## config.mk

```make
export PLATFORM = asap7
export DESIGN_NAME = systolic_tile_scheduler
export DESIGN_NICKNAME = d
export VERILOG_FILES = /design/src/rtl/systolic_tile_scheduler.sv
export SDC_FILE = /design/constraint.sdc
export NUM_CORES = 1
export LEC_CHECK = 0
export BUFFER_PORTS_ARGS = -buffer_cell BUFx2_ASAP7_75t_R
export CAP_MARGIN = 15
export CORE_ASPECT_RATIO = 1.4
export CORE_MARGIN = 1
export CORE_UTILIZATION = 31
export CORNER = WC
export CTS_BUF_LIST = BUFx8_ASAP7_75t_R
export DETAILED_ROUTE_END_ITERATION = 12
export HOLD_SLACK_MARGIN = 5.0
export PLACE_DENSITY_LB_ADDON = 0.1
export RECOVER_POWER = 100
export SLEW_MARGIN = 5
export SYNTH_ARGS = -nofsm -noshare
export SYNTH_HDL_FRONTEND = slang
export SYNTH_SLANG_ARGS = --single-unit
```

## constraint.sdc

```tcl
# times in ps, capacitances in fF
create_clock -name CLK -period 1350 [get_ports CLK]
set_input_delay 135 -clock CLK [delete_from_list [all_inputs] [get_ports CLK]]
set_output_delay 135 -clock CLK [all_outputs]
set_load 5 [all_outputs]
```

## src/rtl/systolic_tile_scheduler.sv

```systemverilog
// Output-tile sequencer for an output-stationary systolic array: walks C tiles row-major,
// streams A/B operand reads, lets the wavefront drain, then writes the tile rows out.
module systolic_tile_scheduler #(
    parameter int PE_ARRAY_NUM_ROWS      = 32,
    parameter int PE_ARRAY_NUM_ROWS_LOG2 = 5,
    parameter int PE_ARRAY_NUM_COLS      = 32,
    parameter int PE_ARRAY_NUM_COLS_LOG2 = 5,
    parameter int MAX_M_SIZE_LOG2        = 9,
    parameter int MAX_K_SIZE_LOG2        = 9,
    parameter int MAX_N_SIZE_LOG2        = 9,
    parameter int OPND1_SRAM_AWIDTH      = 10,
    parameter int OPND2_SRAM_AWIDTH      = 10,
    parameter int OUT_SRAM_AWIDTH        = 10
) (
    input  logic                              CLK,
    input  logic                              RSTn,
    input  logic                              START,
    input  logic                              STALL,
    input  logic [MAX_M_SIZE_LOG2-1:0]        M_SIZE_in,
    input  logic [MAX_K_SIZE_LOG2-1:0]        K_SIZE_in,
    input  logic [MAX_N_SIZE_LOG2-1:0]        N_SIZE_in,
    output logic                              OPND1_RE_out,
    output logic [OPND1_SRAM_AWIDTH-1:0]      OPND1_ADDR_out,
    output logic                              OPND2_RE_out,
    output logic [OPND2_SRAM_AWIDTH-1:0]      OPND2_ADDR_out,
    output logic                              PE_FEED_VALID_out,
    output logic                              PE_ACC_CLR_out,
    output logic                              OUT_WE_out,
    output logic [OUT_SRAM_AWIDTH-1:0]        OUT_ADDR_out,
    output logic [PE_ARRAY_NUM_ROWS_LOG2-1:0] OUT_ROW_SEL_out,
    output logic [PE_ARRAY_NUM_COLS_LOG2:0]   TILE_COLS_out,
    output logic                              BUSY_out,
    output logic                              IS_FINISHED_out
);

    localparam int MW        = MAX_M_SIZE_LOG2;
    localparam int KW        = MAX_K_SIZE_LOG2;
    localparam int NW        = MAX_N_SIZE_LOG2;
    localparam int RL        = PE_ARRAY_NUM_ROWS_LOG2;
    localparam int CL        = PE_ARRAY_NUM_COLS_LOG2;
    localparam int A1W       = OPND1_SRAM_AWIDTH;
    localparam int A2W       = OPND2_SRAM_AWIDTH;
    localparam int OW        = OUT_SRAM_AWIDTH;
    localparam int DRAIN_CYC = PE_ARRAY_NUM_ROWS + PE_ARRAY_NUM_COLS - 1;
    localparam int DW        = $clog2(DRAIN_CYC + 1);

    localparam logic [MW-1:0] M_ONE = {{(MW-1){1'b0}}, 1'b1};
    localparam logic [KW-1:0] K_ONE = {{(KW-1){1'b0}}, 1'b1};
    localparam logic [NW-1:0] N_ONE = {{(NW-1){1'b0}}, 1'b1};
    localparam logic [RL:0]   R_ONE = {{RL{1'b0}}, 1'b1};

    typedef enum logic [2:0] {
        S_IDLE,
        S_LOAD,
        S_FEED,
        S_DRAIN,
        S_WRITE,
        S_NEXT,
        S_DONE
    } state_t;

    state_t state, state_next;

    logic          armed;
    logic [MW-1:0] m_size, mt, mt_tiles;
    logic [KW-1:0] k_size, k_cnt;
    logic [NW-1:0] n_size, nt, nt_tiles;
    logic [DW-1:0] drain_cnt;
    logic [RL-1:0] r_cnt;
    logic          feed_valid;
    logic          acc_clr_pipe;

    logic [MW:0]   m_round;
    logic [NW:0]   n_round;
    logic [MW-1:0] m_rem;
    logic [NW-1:0] n_rem;
    logic [RL:0]   valid_rows;
    logic [CL:0]   valid_cols;
    logic          start_ok, size_zero;
    logic          feed_last, drain_last, write_last;
    logic          tile_wrap, last_tile, in_tile;

    // Edge tiles only cover what is left of M or N; interior tiles are full array size.
    function automatic logic [RL:0] clamp_rows(input logic [MW-1:0] rem);
        if (rem >= MW'(PE_ARRAY_NUM_ROWS))
            return (RL+1)'(PE_ARRAY_NUM_ROWS);
        return (RL+1)'(rem);
    endfunction

    function automatic logic [CL:0] clamp_cols(input logic [NW-1:0] rem);
        if (rem >= NW'(PE_ARRAY_NUM_COLS))
            return (CL+1)'(PE_ARRAY_NUM_COLS);
        return (CL+1)'(rem);
    endfunction

    assign m_round    = {1'b0, m_size} + (MW+1)'(PE_ARRAY_NUM_ROWS - 1);
    assign n_round    = {1'b0, n_size} + (NW+1)'(PE_ARRAY_NUM_COLS - 1);
    assign m_rem      = m_size - (mt << RL);
    assign n_rem      = n_size - (nt << CL);
    assign valid_rows = clamp_rows(m_rem);
    assign valid_cols = clamp_cols(n_rem);

    assign start_ok   = START && armed;
    assign size_zero  = (m_size == '0) || (k_size == '0) || (n_size == '0);
    assign feed_last  = (k_cnt == k_size - K_ONE);
    assign drain_last = (drain_cnt == DW'(DRAIN_CYC - 1));
    assign write_last = ({1'b0, r_cnt} == valid_rows - R_ONE);
    assign tile_wrap  = (nt == nt_tiles - N_ONE);
    assign last_tile  = tile_wrap && (mt == mt_tiles - M_ONE);
    assign in_tile    = (state == S_FEED) || (state == S_DRAIN) || (state == S_WRITE);

    always_ff @(posedge CLK) begin
        if (!RSTn)
            state <= S_IDLE;
        else
            state <= state_next;
    end

    always_comb begin
        state_next = state;
        case (state)
            S_IDLE:  if (start_ok) state_next = S_LOAD;
            S_LOAD:  state_next = size_zero ? S_DONE : S_FEED;
            S_FEED:  if (feed_last) state_next = S_DRAIN;
            S_DRAIN: if (drain_last) state_next = S_WRITE;
            S_WRITE: if (write_last) state_next = S_NEXT;
            S_NEXT:  state_next = last_tile ? S_DONE : S_FEED;
            S_DONE:  state_next = S_IDLE;
            default: state_next = S_IDLE;
        endcase
        if (STALL)
            state_next = state;
    end

    always_ff @(posedge CLK) begin
        if (!RSTn) begin
            armed        <= 1'b1;
            m_size       <= '0;
            k_size       <= '0;
            n_size       <= '0;
            mt           <= '0;
            nt           <= '0;
            mt_tiles     <= '0;
            nt_tiles     <= '0;
            k_cnt        <= '0;
            drain_cnt    <= '0;
            r_cnt        <= '0;
            feed_valid   <= 1'b0;
            acc_clr_pipe <= 1'b0;
        end else begin
            // A held-high START must see a low cycle before it can launch another job.
            if (!START)
                armed <= 1'b1;
            else if (state == S_IDLE && !STALL)
                armed <= 1'b0;

            if (!STALL) begin
                feed_valid   <= (state == S_FEED);
                acc_clr_pipe <= (state == S_FEED) && (k_cnt == '0);

                case (state)
                    S_IDLE: begin
                        if (start_ok) begin
                            m_size <= M_SIZE_in;
                            k_size <= K_SIZE_in;
                            n_size <= N_SIZE_in;
                        end
                    end
                    S_LOAD: begin
                        mt_tiles  <= MW'(m_round >> RL);
                        nt_tiles  <= NW'(n_round >> CL);
                        mt        <= '0;
                        nt        <= '0;
                        k_cnt     <= '0;
                        drain_cnt <= '0;
                        r_cnt     <= '0;
                    end
                    S_FEED:  k_cnt <= feed_last ? '0 : k_cnt + K_ONE;
                    S_DRAIN: drain_cnt <= drain_last ? '0 : drain_cnt + DW'(1);
                    S_WRITE: r_cnt <= write_last ? '0 : r_cnt + RL'(1);
                    S_NEXT: begin
                        if (tile_wrap) begin
                            nt <= '0;
                            mt <= mt + M_ONE;
                        end else begin
                            nt <= nt + N_ONE;
                        end
                    end
                    default: ;
                endcase
            end
        end
    end

    // Addresses wrap modulo the SRAM depth; doing the math at the address width gives the same result.
    assign OPND1_ADDR_out = A1W'(mt) * A1W'(k_size) + A1W'(k_cnt);
    assign OPND2_ADDR_out = A2W'(nt) * A2W'(k_size) + A2W'(k_cnt);
    assign OUT_ADDR_out   = (OW'(mt) * OW'(nt_tiles) + OW'(nt)) * OW'(PE_ARRAY_NUM_ROWS)
                            + OW'(r_cnt);

    assign OPND1_RE_out      = (state == S_FEED) && !STALL;
    assign OPND2_RE_out      = (state == S_FEED) && !STALL;
    assign PE_FEED_VALID_out = feed_valid;
    assign PE_ACC_CLR_out    = acc_clr_pipe && !STALL;
    assign OUT_WE_out        = (state == S_WRITE) && !STALL;
    assign OUT_ROW_SEL_out   = r_cnt;
    assign TILE_COLS_out     = in_tile ? valid_cols : '0;
    assign BUSY_out          = (state != S_IDLE);
    assign IS_FINISHED_out   = (state == S_DONE) && !STALL;

endmodule

```

==> results of run 1 <==
-- worst register-to-register path: stages, from the launching register on --
cell	delay, ps
DFFHQNx1_ASAP7_75t_R	162
BUFx2_ASAP7_75t_R	110
XOR2x2_ASAP7_75t_R	64
OR4x1_ASAP7_75t_R	100
OA21x2_ASAP7_75t_R	55
OR4x1_ASAP7_75t_R	60
OA31x2_ASAP7_75t_R	48
OR4x1_ASAP7_75t_R	59
OA211x2_ASAP7_75t_R	54
-- cell families after synthesis --
family | count (synthesis)
fa+ha+maj | 82
buf+inv | 248
simple gates | 374
flops | 81
compound gates | 137
xor+xnor | 147
-- through the flow --
step,hold slack [ps],power (mW),utilization (%)
floorplan,98.6,0.138,-
global placement,102,0.143,32.2
detailed placement,102,0.143,32.2
CTS,89.7,0.185,32.8
global route,88.6,0.190,32.8
finish,94.8,0.183,32.8
-- final cells by class --
class,instances,area (um2)
clock buffers,9,1.57
clock inverters,7,0.569
fillers,1994,273
inverters,127,5.55
multi-input cells,740,88.9
flip-flops and latches,81,23.6
well taps,176,5.13
repair buffers,102,7.46
-- flip-flops by register name, indices dropped and copies added, names as in the netlist, 5 cells and up --
signal           cells
nt_tiles             5
k_size               9
OUT_ROW_SEL_out      5
m_size               9
mt_tiles             5
mt                   9
n_size               9
drain_cnt            6
k_cnt                9
nt                   9
-- final timing paths --
kind / cells past startpoint / end / slack (ps) / start
setup / recovery: 15 / OPND2_ADDR_out[9] / 90 / k_size[1]
hold / removal: 3 / armed / 95 / START
setup reg to reg: 8 / state[2] / 633 / mt[0]
hold reg to reg: 2 / drain_cnt[3] / 103 / drain_cnt[3]
-- cell usage after synthesis, drive strengths merged (37+ instances only) --
| master | instances |
|---|---|
| AND3 | 37 |
| BUF | 121 |
| DFFHQN | 81 |
| FA | 60 |
| INV | 127 |
| NAND2 | 58 |
| NOR2 | 117 |
| OA211 | 46 |
| OR2 | 43 |
| OR3 | 43 |
| XNOR2 | 96 |
| XOR2 | 51 |
-- power by group --
group	internal (mW)	leakage (nW)	switching (mW)
clock network	0.0196	38.5	0.0226
logic	0.0318	1610	0.0321
registers	0.0638	211	0.0111
-- per-layer routing --
metal  routed length [um]  vias to the layer above  part of all wire (%)  GRT usage [%]
M4                    145                       41                   4.9           1.66
M5                     58                        0                   2.0           2.02
M3                   1590                      262                    54           16.4
M2                   1160                     4761                    39           15.4
M7                      0                        -                     0              0
M1                      -                     3261                     -              -
M6                      0                        0                     0              0
-- layout by cell type, fill, tap and decap left out, types with 6 or more instances in the layout --
cell                  instances
OR4x1_ASAP7_75t_R            21
AO22x1_ASAP7_75t_R            9
OA211x2_ASAP7_75t_R          46
AND2x2_ASAP7_75t_R           23
AO21x1_ASAP7_75t_R           17
BUFx2_ASAP7_75t_R           100
OA21x2_ASAP7_75t_R           22
AND3x1_ASAP7_75t_R           37
AND5x1_ASAP7_75t_R            6
NOR3x1_ASAP7_75t_R            6
MAJx2_ASAP7_75t_R            22
XNOR2x2_ASAP7_75t_R          95
BUFx8_ASAP7_75t_R             9
INVx1_ASAP7_75t_R           128
XOR2x2_ASAP7_75t_R           50
OR2x2_ASAP7_75t_R            43
FAx1_ASAP7_75t_R             60
AND4x1_ASAP7_75t_R           16
DFFHQNx1_ASAP7_75t_R         79
OR3x1_ASAP7_75t_R            43
NOR2x1_ASAP7_75t_R          117
AO32x1_ASAP7_75t_R            6
OAI21x1_ASAP7_75t_R          18
NAND2x1_ASAP7_75t_R          58
==> impl_table.tex, run 1 <==
\begin{tabular}{lr}
\hline
Metric & Value \\
\hline
\multicolumn{2}{l}{\textbf{Final layout}} \\
\quad ANT cells & 0 \\
\quad Post-Layout Cell Count & 1242 \\
\quad Net count reported at finish & 1152 \\
\quad Area delta synth->final & 4.38\% \\
\quad Final instance area & 133 um2 \\
\quad Proportion of layout cells with a drive suffix above 1 & 39.9\% \\
\multicolumn{2}{l}{\textbf{Setup path}} \\
\quad Critical path's top delay family & XOR/XNOR gates \\
\quad Critical path cell sequence & NOR2x1, XNOR2x2, XNOR2x2, FAx1, FAx1, FAx1, INVx1, FAx1, XOR2x2, XNOR2x2, XNOR2x2, XNOR2x2, XNOR2x2, XNOR2x2, BUFx2 \\
\quad Data arrival time of the critical path & 1125 ps \\
\quad Critical path endpoint category & output pin \\
\quad Critical path launch point type & flip-flop \\
\quad Cell with the most instances on the worst path & XNOR2x2\_ASAP7\_75t\_R \\
\quad Max incr delay on CP & 162 ps \\
\quad Critical path class & reg2out \\
\quad Total buffers and inverters traversed by the critical path & 2 \\
\quad Worst-path fanout max & 23 \\
\quad Slowest library cell on the worst path & DFFHQNx2\_ASAP7\_75t\_R \\
\quad WP data required & 1215 ps \\
\multicolumn{2}{l}{\textbf{Logic synthesis}} \\
\quad Synthesized Nets & 1160 \\
\quad Area fraction of the dominant cell type after synthesis & 18.6\% \\
\quad Count of distinct cell types in the synthesized netlist & 40 \\
\quad Post-Syn Instances & 1069 \\
\quad Area of the mapped netlist & 127 um2 \\
\quad Register area share after synthesis & 18.6\% \\
\quad Adder-cell area share of the yosys netlist & 11.9\% \\
\quad Post-Synthesis Mean Instance Area & 0.119 um2 \\
\quad Xor/xnor share of the synthesized area & 18.6\% \\
\quad Most area-consuming cells after synthesis & DFFHQNx1\_ASAP7\_75t\_R (19\%), XNOR2x2\_ASAP7\_75t\_R (12\%), FAx1\_ASAP7\_75t\_R (9.6\%) \\
\quad Top cell type by total area after synthesis & DFFHQNx1\_ASAP7\_75t\_R \\
\quad \#FFs+latches synth & 81 \\
\quad Proportion of register bits with asynchronous set or reset after synthesis & 0\% \\
\quad Yosys Warn Count & 1 \\
\quad Largest family of logic cells by synthesized area & simple AND/OR/NAND/NOR gates \\
\quad Synthesized-area fraction occupied by and/or/nand/nor cells & 26.7\% \\
\quad Complex-gate fraction of the synthesized area & 12.6\% \\
\quad Ys flop type & DFFHQNx1\_ASAP7\_75t\_R \\
\multicolumn{2}{l}{\textbf{STA}} \\
\quad Count of final hold-check violations & 0 \\
\quad Final setup violation count & 0 \\
\quad Setup ws final & 90.3 ps \\
\quad Post-route clock skew & 7.89 ps \\
\quad Final critical path time including I/O delays and setup & 1260 ps \\
\quad Setup TNS Final & 0 ps \\
\quad Ratio of final minimum period to clock period & 93.3\% \\
\quad Max frequency & 794 MHz \\
\quad Unrepaired setup endpoints after global routing & no \\
\quad Actual slew at the worst max-slew pin & 265 ps \\
\quad Total count of max-transition violations in the final report & 0 \\
\quad Worst rel slew slack & 17.3\% \\
\multicolumn{2}{l}{\textbf{Floorplanning}} \\
\quad Count of boundary I/O pins & 79 \\
\quad Row count & 88 \\
\quad Effective utilization at floorplan & 31.4\% \\
\quad Floorplan core area & 405 um2 \\
\quad Height of the die & 26.0 um \\
\quad Horiz. Die Dim & 19.1 um \\
\quad DIE AREA & 497 um2 \\
\multicolumn{2}{l}{\textbf{Global routing}} \\
\quad Combined global-route utilization of all metal layers & 7.37\% \\
\quad Wire length of the first global-routing pass & 4470 um \\
\quad Grt total ovfl & 0 \\
\quad Vias in the first global route & 8085 \\
\quad Maximum number of pins on one net before global-route repair & 39 \\
\multicolumn{2}{l}{\textbf{Run status}} \\
\quad Outcome & complete, no violations \\
\multicolumn{2}{l}{\textbf{Route}} \\
\quad First-pass iteration count of the detailed router & 4 \\
\quad Routed length per placed instance & 2.37 um \\
\quad Antenna-violating nets left & 0 \\
\quad Wirelength, routed & 2950 um \\
\quad Number of violations reported at the end of detailed-routing iteration 0 & 189 \\
\quad DRC Markers & 0 \\
\quad Total vias in the final route & 8325 \\
\quad Via density & 6.70 \\
\multicolumn{2}{l}{\textbf{Clocking}} \\
\quad Max clock buf depth & 2 \\
\quad CTS tree & done \\
\quad Cts hold-fix bufs & 0 \\
\quad CTS clk-pin slew, worst paths & 27 ps \\
\quad Number of setup buffers added after CTS & 0 \\
\quad CTS sink cnt & 81 \\
\quad H-tree level count & 3 \\
\quad CTS resizes & 0 \\
\quad Clock root cell & BUFx8\_ASAP7\_75t\_R \\
\quad CTS buffer count & 9 \\
\quad Clock insertion delay at the later pin of the skew report & 85 ps \\
\multicolumn{2}{l}{\textbf{Power}} \\
\quad Static leakage & 1860 nW \\
\quad Power per unit of standard cell area & 1380 nW/um2 \\
\quad Worst IR Drop VDD & 0.496 mV \\
\multicolumn{2}{l}{\textbf{Place}} \\
\quad Hpwl dp & 2330 um \\
\quad Cell count after placement & 1226 \\
\quad GP Congestion & 0.584 \\
\quad Input/output buffers & 78 \\
\quad Total cell area at the placement stage & 131 um2 \\
\quad Pre-CTS setup slack & 179 ps \\
\multicolumn{2}{l}{\textbf{Job}} \\
\quad Maximum Capacitance Violations & 0 \\
\multicolumn{2}{l}{\textbf{Worst hold path}} \\
\quad Worst hold-check path type & in2reg \\
\hline
\end{tabular}
No activity file was read; power rests on OpenSTA's default activity.
==> run 2, diff against run 1 <==
- CORE_ASPECT_RATIO: 1.4 -> not set
==> impl_table.tex, run 2 (synthesis results as in run 1) <==
\begin{tabular}{lr}
\hline
Metric & Value \\
\hline
\multicolumn{2}{l}{\textbf{Clocking}} \\
\quad CTS sink cnt & 81 (unchanged) \\
\quad CTS tree & done \\
\quad Clock insertion delay at the later pin of the skew report & 79 ps (-6 ps) \\
\quad CTS buffer count & 9 (unchanged) \\
\quad Number of setup buffers added after CTS & 0 (unchanged) \\
\quad CTS resizes & 0 (unchanged) \\
\quad H-tree level count & 3 (unchanged) \\
\quad CTS clk-pin slew, worst paths & 26 ps (-2 ps) \\
\quad Max clock buf depth & 2 (unchanged) \\
\quad Clock root cell & BUFx8\_ASAP7\_75t\_R \\
\quad Cts hold-fix bufs & 0 (unchanged) \\
\multicolumn{2}{l}{\textbf{Route}} \\
\quad Uppermost layer routed & M5 \\
\quad Routed length per placed instance & 2.42 um (+1.8\%) \\
\quad Wirelength, routed & 2930 um (-0.54\%) \\
\quad Routed wire length on M3 & 1440 um (-9.2\%) \\
\quad First-pass iteration count of the detailed router & 4 (unchanged) \\
\quad M4 wirelength from detailed routing & 137 um (-5.5\%) \\
\quad Antenna-violating nets left & 0 (unchanged) \\
\quad Routed length on M2 & 1300 um (+13\%) \\
\quad Number of violations reported at the end of detailed-routing iteration 0 & 233 (+23\%) \\
\quad DRC Markers & 0 (unchanged) \\
\quad Total vias in the final route & 8478 (+1.8\%) \\
\quad Via density & 6.99 (+4.3\%) \\
\multicolumn{2}{l}{\textbf{Setup path}} \\
\quad WP data required & 1215 ps (about the same) \\
\quad Data arrival time of the critical path & 1131 ps (+6 ps) \\
\quad Critical path endpoint category & output pin \\
\quad Terminus of the critical flop-to-flop path & k\_cnt[6] \\
\quad Reg2reg setup slack & 620 ps (-13 ps) \\
\quad Critical path class & reg2out \\
\quad Critical path launch point type & flip-flop \\
\quad Startpoint of the worst-slack reg-to-reg timing path & k\_size[3] \\
\quad Count of cells along the worst register-to-register path & 9 (+1) \\
\quad Worst-path fanout max & 15 (-35\%) \\
\multicolumn{2}{l}{\textbf{Power}} \\
\quad Final Total Pwr & 0.183 mW (about the same) \\
\quad Sw Pwr & 0.0642 mW (-2.4\%) \\
\quad Share of power burned in combinational logic & 35.9\% (about the same) \\
\quad Clock power frac & 23.1\% (about the same) \\
\quad Power per unit of standard cell area & 1380 nW/um2 (+0.50\%) \\
\quad Cell internal pwr & 0.117 mW (+1.3\%) \\
\quad Worst IR Drop VDD & 0.558 mV (+12\%) \\
\quad Flop pwr share & 41.0\% (about the same) \\
\quad Static leakage & 1870 nW (+0.18\%) \\
\quad Net switching share of the total power & 35.1\% (-0.84 points) \\
\multicolumn{2}{l}{\textbf{Place}} \\
\quad Input/output buffers & 78 (unchanged) \\
\quad GP Congestion & 0.545 (-6.7\%) \\
\quad Hpwl dp & 2290 um (-1.7\%) \\
\quad Total cell area at the placement stage & 130 um2 (-0.57\%) \\
\multicolumn{2}{l}{\textbf{Worst hold path}} \\
\quad Depth of the worst hold-timing path & 3 (unchanged) \\
\quad Hold path endpoint & armed \\
\quad Worst hold-check path type & in2reg \\
\quad Startpoint of the worst hold path & START \\
\multicolumn{2}{l}{\textbf{Final layout}} \\
\quad Commonest cells after routing, fill and taps aside & INVx1\_ASAP7\_75t\_R (129), NOR2x1\_ASAP7\_75t\_R (117), BUFx2\_ASAP7\_75t\_R (99) \\
\quad Proportion of layout cells with a drive suffix above 1 & 39.7\% (-0.15 points) \\
\quad ANT cells & 0 (unchanged) \\
\quad Final instance area & 132 um2 (-0.56\%) \\
\quad Area delta synth->final & 3.79\% \\
\quad Net count reported at finish & 1151 (-0.087\%) \\
\quad Most common library cell in the layout ignoring fill and taps & INVx1\_ASAP7\_75t\_R \\
\multicolumn{2}{l}{\textbf{STA}} \\
\quad Total count of max-transition violations in the final report & 0 (unchanged) \\
\quad Final setup violation count & 0 (unchanged) \\
\quad Post-route clock skew & 4.29 ps (-3.60 ps) \\
\quad Ratio of final minimum period to clock period & 93.8\% (+0.44 points) \\
\quad Worst rel slew slack & 15.6\% (-1.6 points) \\
\quad Setup TNS Final & 0 ps (unchanged) \\
\quad Final critical path time including I/O delays and setup & 1266 ps (+5.93 ps) \\
\quad Unrepaired setup endpoints after global routing & no \\
\quad Count of final hold-check violations & 0 (unchanged) \\
\quad Actual slew at the worst max-slew pin & 270 ps (+5.28 ps) \\
\quad Max frequency & 790 MHz (-0.47\%) \\
\multicolumn{2}{l}{\textbf{Floorplanning}} \\
\quad Effective utilization at floorplan & 31.5\% (+0.15 points) \\
\quad Horiz. Die Dim & 22.3 um (+16\%) \\
\quad DIE AREA & 495 um2 (-0.23\%) \\
\quad Height of the die & 22.3 um (-14\%) \\
\quad Count of boundary I/O pins & 79 (unchanged) \\
\quad Row count & 74 (-16\%) \\
\quad Floorplan core area & 404 um2 (-0.47\%) \\
\multicolumn{2}{l}{\textbf{Run status}} \\
\quad Outcome & complete, no violations \\
\multicolumn{2}{l}{\textbf{Job}} \\
\quad Maximum Capacitance Violations & 0 (unchanged) \\
\multicolumn{2}{l}{\textbf{Global routing}} \\
\quad Vias in the first global route & 8052 (-0.41\%) \\
\quad Wire length of the first global-routing pass & 4510 um (+0.78\%) \\
\quad Combined global-route utilization of all metal layers & 7.20\% (-0.17 points) \\
\quad Maximum number of pins on one net before global-route repair & 39 (unchanged) \\
\quad Grt total ovfl & 0 (unchanged) \\
\hline
\end{tabular}
## run 2: final cells by class
class	count	area (um2)
clock inverters	6	0.423
well taps	148	4.32
fillers	2008	271
flip-flops and latches	81	23.6
multi-input cells	740	88.9
inverters	127	5.55
repair buffers	101	7.51
clock buffers	10	1.75
## run 2: critical path, stage by stage (launching register included)
cell	delay [ps]
DFFHQNx2_ASAP7_75t_R	135
BUFx2_ASAP7_75t_R	95
NOR2x1_ASAP7_75t_R	41
FAx1_ASAP7_75t_R	39
INVx1_ASAP7_75t_R	30
FAx1_ASAP7_75t_R	107
FAx1_ASAP7_75t_R	111
FAx1_ASAP7_75t_R	82
INVx1_ASAP7_75t_R	29
FAx1_ASAP7_75t_R	32
XOR2x2_ASAP7_75t_R	61
XNOR2x2_ASAP7_75t_R	53
XNOR2x2_ASAP7_75t_R	44
XNOR2x2_ASAP7_75t_R	53
XNOR2x2_ASAP7_75t_R	45
XNOR2x2_ASAP7_75t_R	51
BUFx2_ASAP7_75t_R	42
## run 2: worst max path at each step
| stage | from | end | slack (ps) | cells after the start |
|---|---|---|---|---|
| 2_1_floorplan | k_size[0] | OPND2_ADDR_out[9] | 160 | 18 |
| 3_3_place_gp | k_size[1] | OPND2_ADDR_out[9] | 193 | 16 |
| 3_5_place_dp | k_size[2] | OPND2_ADDR_out[9] | 183 | 15 |
| 4_1_cts | k_size[1] | OPND2_ADDR_out[9] | 90 | 16 |
| 5_1_grt | k_size[1] | OPND2_ADDR_out[9] | 27 | 15 |
| 6_report | k_size[1] | OPND2_ADDR_out[9] | 84 | 16 |
## run 2: per-layer routing
| layer | GRT usage, % | vias to the layer above |
|---|---|---|
| M1 | - | 3260 |
| M2 | 17.4 | 4897 |
| M3 | 14.5 | 274 |
| M4 | 1.57 | 47 |
| M5 | 1.38 | 0 |
| M6 | 0 | 0 |
| M7 | 0 | - |
## run 2: through the flow
stage / hold slack [ps] / util, % / worst slack [ps] / std cells
2_1_floorplan: 98.6 / - / 160 / 1069
5_1_grt: 95.6 / 32.7 / 26.9 / 1213
3_3_place_gp: 102 / 32.2 / 193 / 1197
4_1_cts: 95.2 / 32.7 / 90.2 / 1213
3_5_place_dp: 102 / 32.2 / 183 / 1197
6_report: 99.8 / 32.7 / 84.3 / 1213
## run 2: power by group through the flow
| stage | combinational (mW) | sequential (mW) | clock, mW |
|---|---|---|---|
| after global placement | 0.0660 | 0.0772 | 0 |
| after CTS | 0.0662 | 0.0752 | 0.0436 |
| final | 0.0656 | 0.0749 | 0.0423 |
| after global routing | 0.0692 | 0.0758 | 0.0454 |
| after detailed placement | 0.0660 | 0.0772 | 0 |
| after floorplan | 0.0680 | 0.0699 | 0 |
==> run 3, diff against run 2 <==
- CTS_CLUSTER_SIZE: not set -> 8
- PLACE_DENSITY_LB_ADDON: 0.1 -> not set
==> impl_table.tex, run 3 (synthesis results as in run 1) <==
\begin{tabular}{lr}
\hline
Metric & Value \\
\hline
\multicolumn{2}{l}{\textbf{Route}} \\
\quad Via density & 7.05 (+0.93\%) \\
\quad Total vias in the final route & 8529 (+0.60\%) \\
\quad Number of violations reported at the end of detailed-routing iteration 0 & 239 (+2.6\%) \\
\quad Routed length per placed instance & 2.21 um (-8.4\%) \\
\quad First-pass iteration count of the detailed router & 4 (unchanged) \\
\quad DRC Markers & 0 (unchanged) \\
\quad Antenna-violating nets left & 0 (unchanged) \\
\quad Wirelength, routed & 2680 um (-8.7\%) \\
\multicolumn{2}{l}{\textbf{Final layout}} \\
\quad ANT cells & 0 (unchanged) \\
\quad Commonest cells after routing, fill and taps aside & INVx1\_ASAP7\_75t\_R (128), NOR2x1\_ASAP7\_75t\_R (117), BUFx2\_ASAP7\_75t\_R (96) \\
\quad Post-Layout Cell Count & 1209 (-0.33\%) \\
\quad Proportion of layout cells with a drive suffix above 1 & 39.7\% (about the same) \\
\quad Final instance area & 132 um2 (-0.17\%) \\
\quad Most common library cell in the layout ignoring fill and taps & INVx1\_ASAP7\_75t\_R \\
\quad Number of filler cells placed in the layout & 1887 (-6.0\%) \\
\quad Area delta synth->final & 3.62\% \\
\quad Net count reported at finish & 1147 (-0.35\%) \\
\multicolumn{2}{l}{\textbf{Clocking}} \\
\quad CTS buffer count & 9 (unchanged) \\
\quad Number of setup buffers added after CTS & 0 (unchanged) \\
\quad CTS resizes & 0 (unchanged) \\
\quad CTS tree & done \\
\quad CTS clk-pin slew, worst paths & 25 ps (about the same) \\
\quad Clock insertion delay at the later pin of the skew report & 80 ps (about the same) \\
\quad Cts hold-fix bufs & 0 (unchanged) \\
\quad Max clock buf depth & 2 (unchanged) \\
\quad CTS sink cnt & 81 (unchanged) \\
\quad H-tree level count & 3 (unchanged) \\
\quad Clock root cell & BUFx8\_ASAP7\_75t\_R \\
\multicolumn{2}{l}{\textbf{Place}} \\
\quad Input/output buffers & 78 (unchanged) \\
\quad Hpwl dp & 2110 um (-7.7\%) \\
\quad GP Congestion & 0.539 (-1.1\%) \\
\quad Cell count after placement & 1193 (-0.33\%) \\
\quad Total cell area at the placement stage & 130 um2 (-0.35\%) \\
\multicolumn{2}{l}{\textbf{Run status}} \\
\quad Outcome & complete, no violations \\
\multicolumn{2}{l}{\textbf{Worst hold path}} \\
\quad Depth of the worst hold-timing path & 3 (unchanged) \\
\quad Worst hold-check path type & in2reg \\
\multicolumn{2}{l}{\textbf{Setup path}} \\
\quad WP data required & 1215 ps (about the same) \\
\quad Critical path class & reg2out \\
\quad Reg2reg setup slack & 656 ps (+36 ps) \\
\quad Worst-path fanout max & 13 (-2) \\
\quad Critical path launch point type & flip-flop \\
\quad Count of cells along the worst register-to-register path & 7 (-2) \\
\quad Data arrival time of the critical path & 1128 ps (-3 ps) \\
\quad Critical path endpoint category & output pin \\
\multicolumn{2}{l}{\textbf{Power}} \\
\quad Cell internal pwr & 0.115 mW (-1.4\%) \\
\quad Share of power burned in combinational logic & 35.0\% (-0.9 points) \\
\quad Static leakage & 1860 nW (-0.53\%) \\
\quad Clock power frac & 23.2\% (about the same) \\
\quad Power per unit of standard cell area & 1380 nW/um2 (-0.25\%) \\
\quad Worst IR Drop VDD & 0.583 mV (+4.4\%) \\
\quad Flop pwr share & 41.8\% (+0.8 points) \\
\quad Net switching share of the total power & 35.8\% (+0.63 points) \\
\quad Sw Pwr & 0.0651 mW (+1.4\%) \\
\multicolumn{2}{l}{\textbf{Floorplanning}} \\
\quad DIE AREA & 495 um2 (unchanged) \\
\quad Effective utilization at floorplan & 31.5\% (unchanged) \\
\quad Horiz. Die Dim & 22.3 um (unchanged) \\
\quad Row count & 74 (unchanged) \\
\quad Count of boundary I/O pins & 79 (unchanged) \\
\quad Floorplan core area & 404 um2 (unchanged) \\
\quad Height of the die & 22.3 um (unchanged) \\
\multicolumn{2}{l}{\textbf{Global routing}} \\
\quad Maximum number of pins on one net before global-route repair & 39 (unchanged) \\
\quad Wire length of the first global-routing pass & 4150 um (-7.8\%) \\
\quad Combined global-route utilization of all metal layers & 6.53\% (-0.68 points) \\
\quad Vias in the first global route & 7631 (-5.2\%) \\
\quad Grt total ovfl & 0 (unchanged) \\
\multicolumn{2}{l}{\textbf{STA}} \\
\quad Actual slew at the worst max-slew pin & 266 ps (-3.77 ps) \\
\quad Worst rel slew slack & 16.8\% (+1.2 points) \\
\quad Total count of max-transition violations in the final report & 0 (unchanged) \\
\quad Hold WS & 99.2 ps (-0.609 ps) \\
\quad Post-route clock skew & 5.01 ps (+0.718 ps) \\
\quad Count of final hold-check violations & 0 (unchanged) \\
\quad Max frequency & 792 MHz (+0.21\%) \\
\quad Unrepaired setup endpoints after global routing & no \\
\quad Setup TNS Final & 0 ps (unchanged) \\
\quad Final critical path time including I/O delays and setup & 1263 ps (-2.59 ps) \\
\quad Final setup violation count & 0 (unchanged) \\
\quad Ratio of final minimum period to clock period & 93.6\% (-0.19 points) \\
\multicolumn{2}{l}{\textbf{Job}} \\
\quad Maximum Capacitance Violations & 0 (unchanged) \\
\hline
\end{tabular}
==> run 3: final cells by class <==
| class | count | area [um2] | share of cell area, % |
|---|---|---|---|
| Multi-Input combinational cell | 740 | 88.9 | 67.4 |
| Sequential cell | 81 | 23.7 | 17.9 |
| Timing Repair Buffer | 97 | 7.09 | 5.37 |
| Inverter | 127 | 5.55 | 4.21 |
| Tap cell | 148 | 4.32 | 3.27 |
| Clock buffer | 9 | 1.57 | 1.19 |
| Clock inverter | 7 | 0.787 | 0.597 |
==> run 3: through the flow <==
| stage | worst slack, ps | power [mW] | utilization (%) |
|---|---|---|---|
| 2_1_floorplan | 160 | 0.138 | - |
| 3_5_place_dp | 162 | 0.142 | 32.1 |
| 4_1_cts | 72.0 | 0.183 | 32.7 |
| 3_3_place_gp | 188 | 0.142 | 32.1 |
| 6_report | 86.9 | 0.182 | 32.7 |
| 5_1_grt | 17.9 | 0.189 | 32.7 |
==> run 3: power groups by stage <==
stage / sequential [mW] / clock (mW) / combinational, mW
5_1_grt: 0.0767 / 0.0449 / 0.0669
4_1_cts: 0.0761 / 0.0430 / 0.0640
6_report: 0.0761 / 0.0423 / 0.0637
3_3_place_gp: 0.0782 / 0 / 0.0634
2_1_floorplan: 0.0699 / 0 / 0.0680
3_5_place_dp: 0.0781 / 0 / 0.0637
==> run 3: path summary, 6_finish.rpt <==
path,startpoint,end
setup reg to reg,nt[0],nt[3]
hold reg to reg,drain_cnt[3],drain_cnt[3]
hold / removal,START,armed
setup / recovery,k_size[2],OPND1_ADDR_out[9]
==> run 3: metal layers <==
layer | vias to the layer above | GRT usage (%) | wire [um]
M7 | - | 0 | 0
M6 | 0 | 0 | 0
M5 | 0 | 1.01 | 33
M4 | 30 | 1.49 | 222
M3 | 438 | 12.4 | 1280
M2 | 4807 | 16.8 | 1140
M1 | 3254 | - | -
==> run 3: worst max-delay path, cell delays in order (launching register included) <==
cell and delay [ps]:
DFFHQNx1_ASAP7_75t_R 157, BUFx3_ASAP7_75t_R 81, OR2x2_ASAP7_75t_R 46, FAx1_ASAP7_75t_R 90
FAx1_ASAP7_75t_R 117, FAx1_ASAP7_75t_R 113, FAx1_ASAP7_75t_R 81, INVx1_ASAP7_75t_R 30
FAx1_ASAP7_75t_R 32, XOR2x2_ASAP7_75t_R 60, XNOR2x2_ASAP7_75t_R 53, XNOR2x2_ASAP7_75t_R 45
XNOR2x2_ASAP7_75t_R 54, XNOR2x2_ASAP7_75t_R 44, BUFx2_ASAP7_75t_R 41
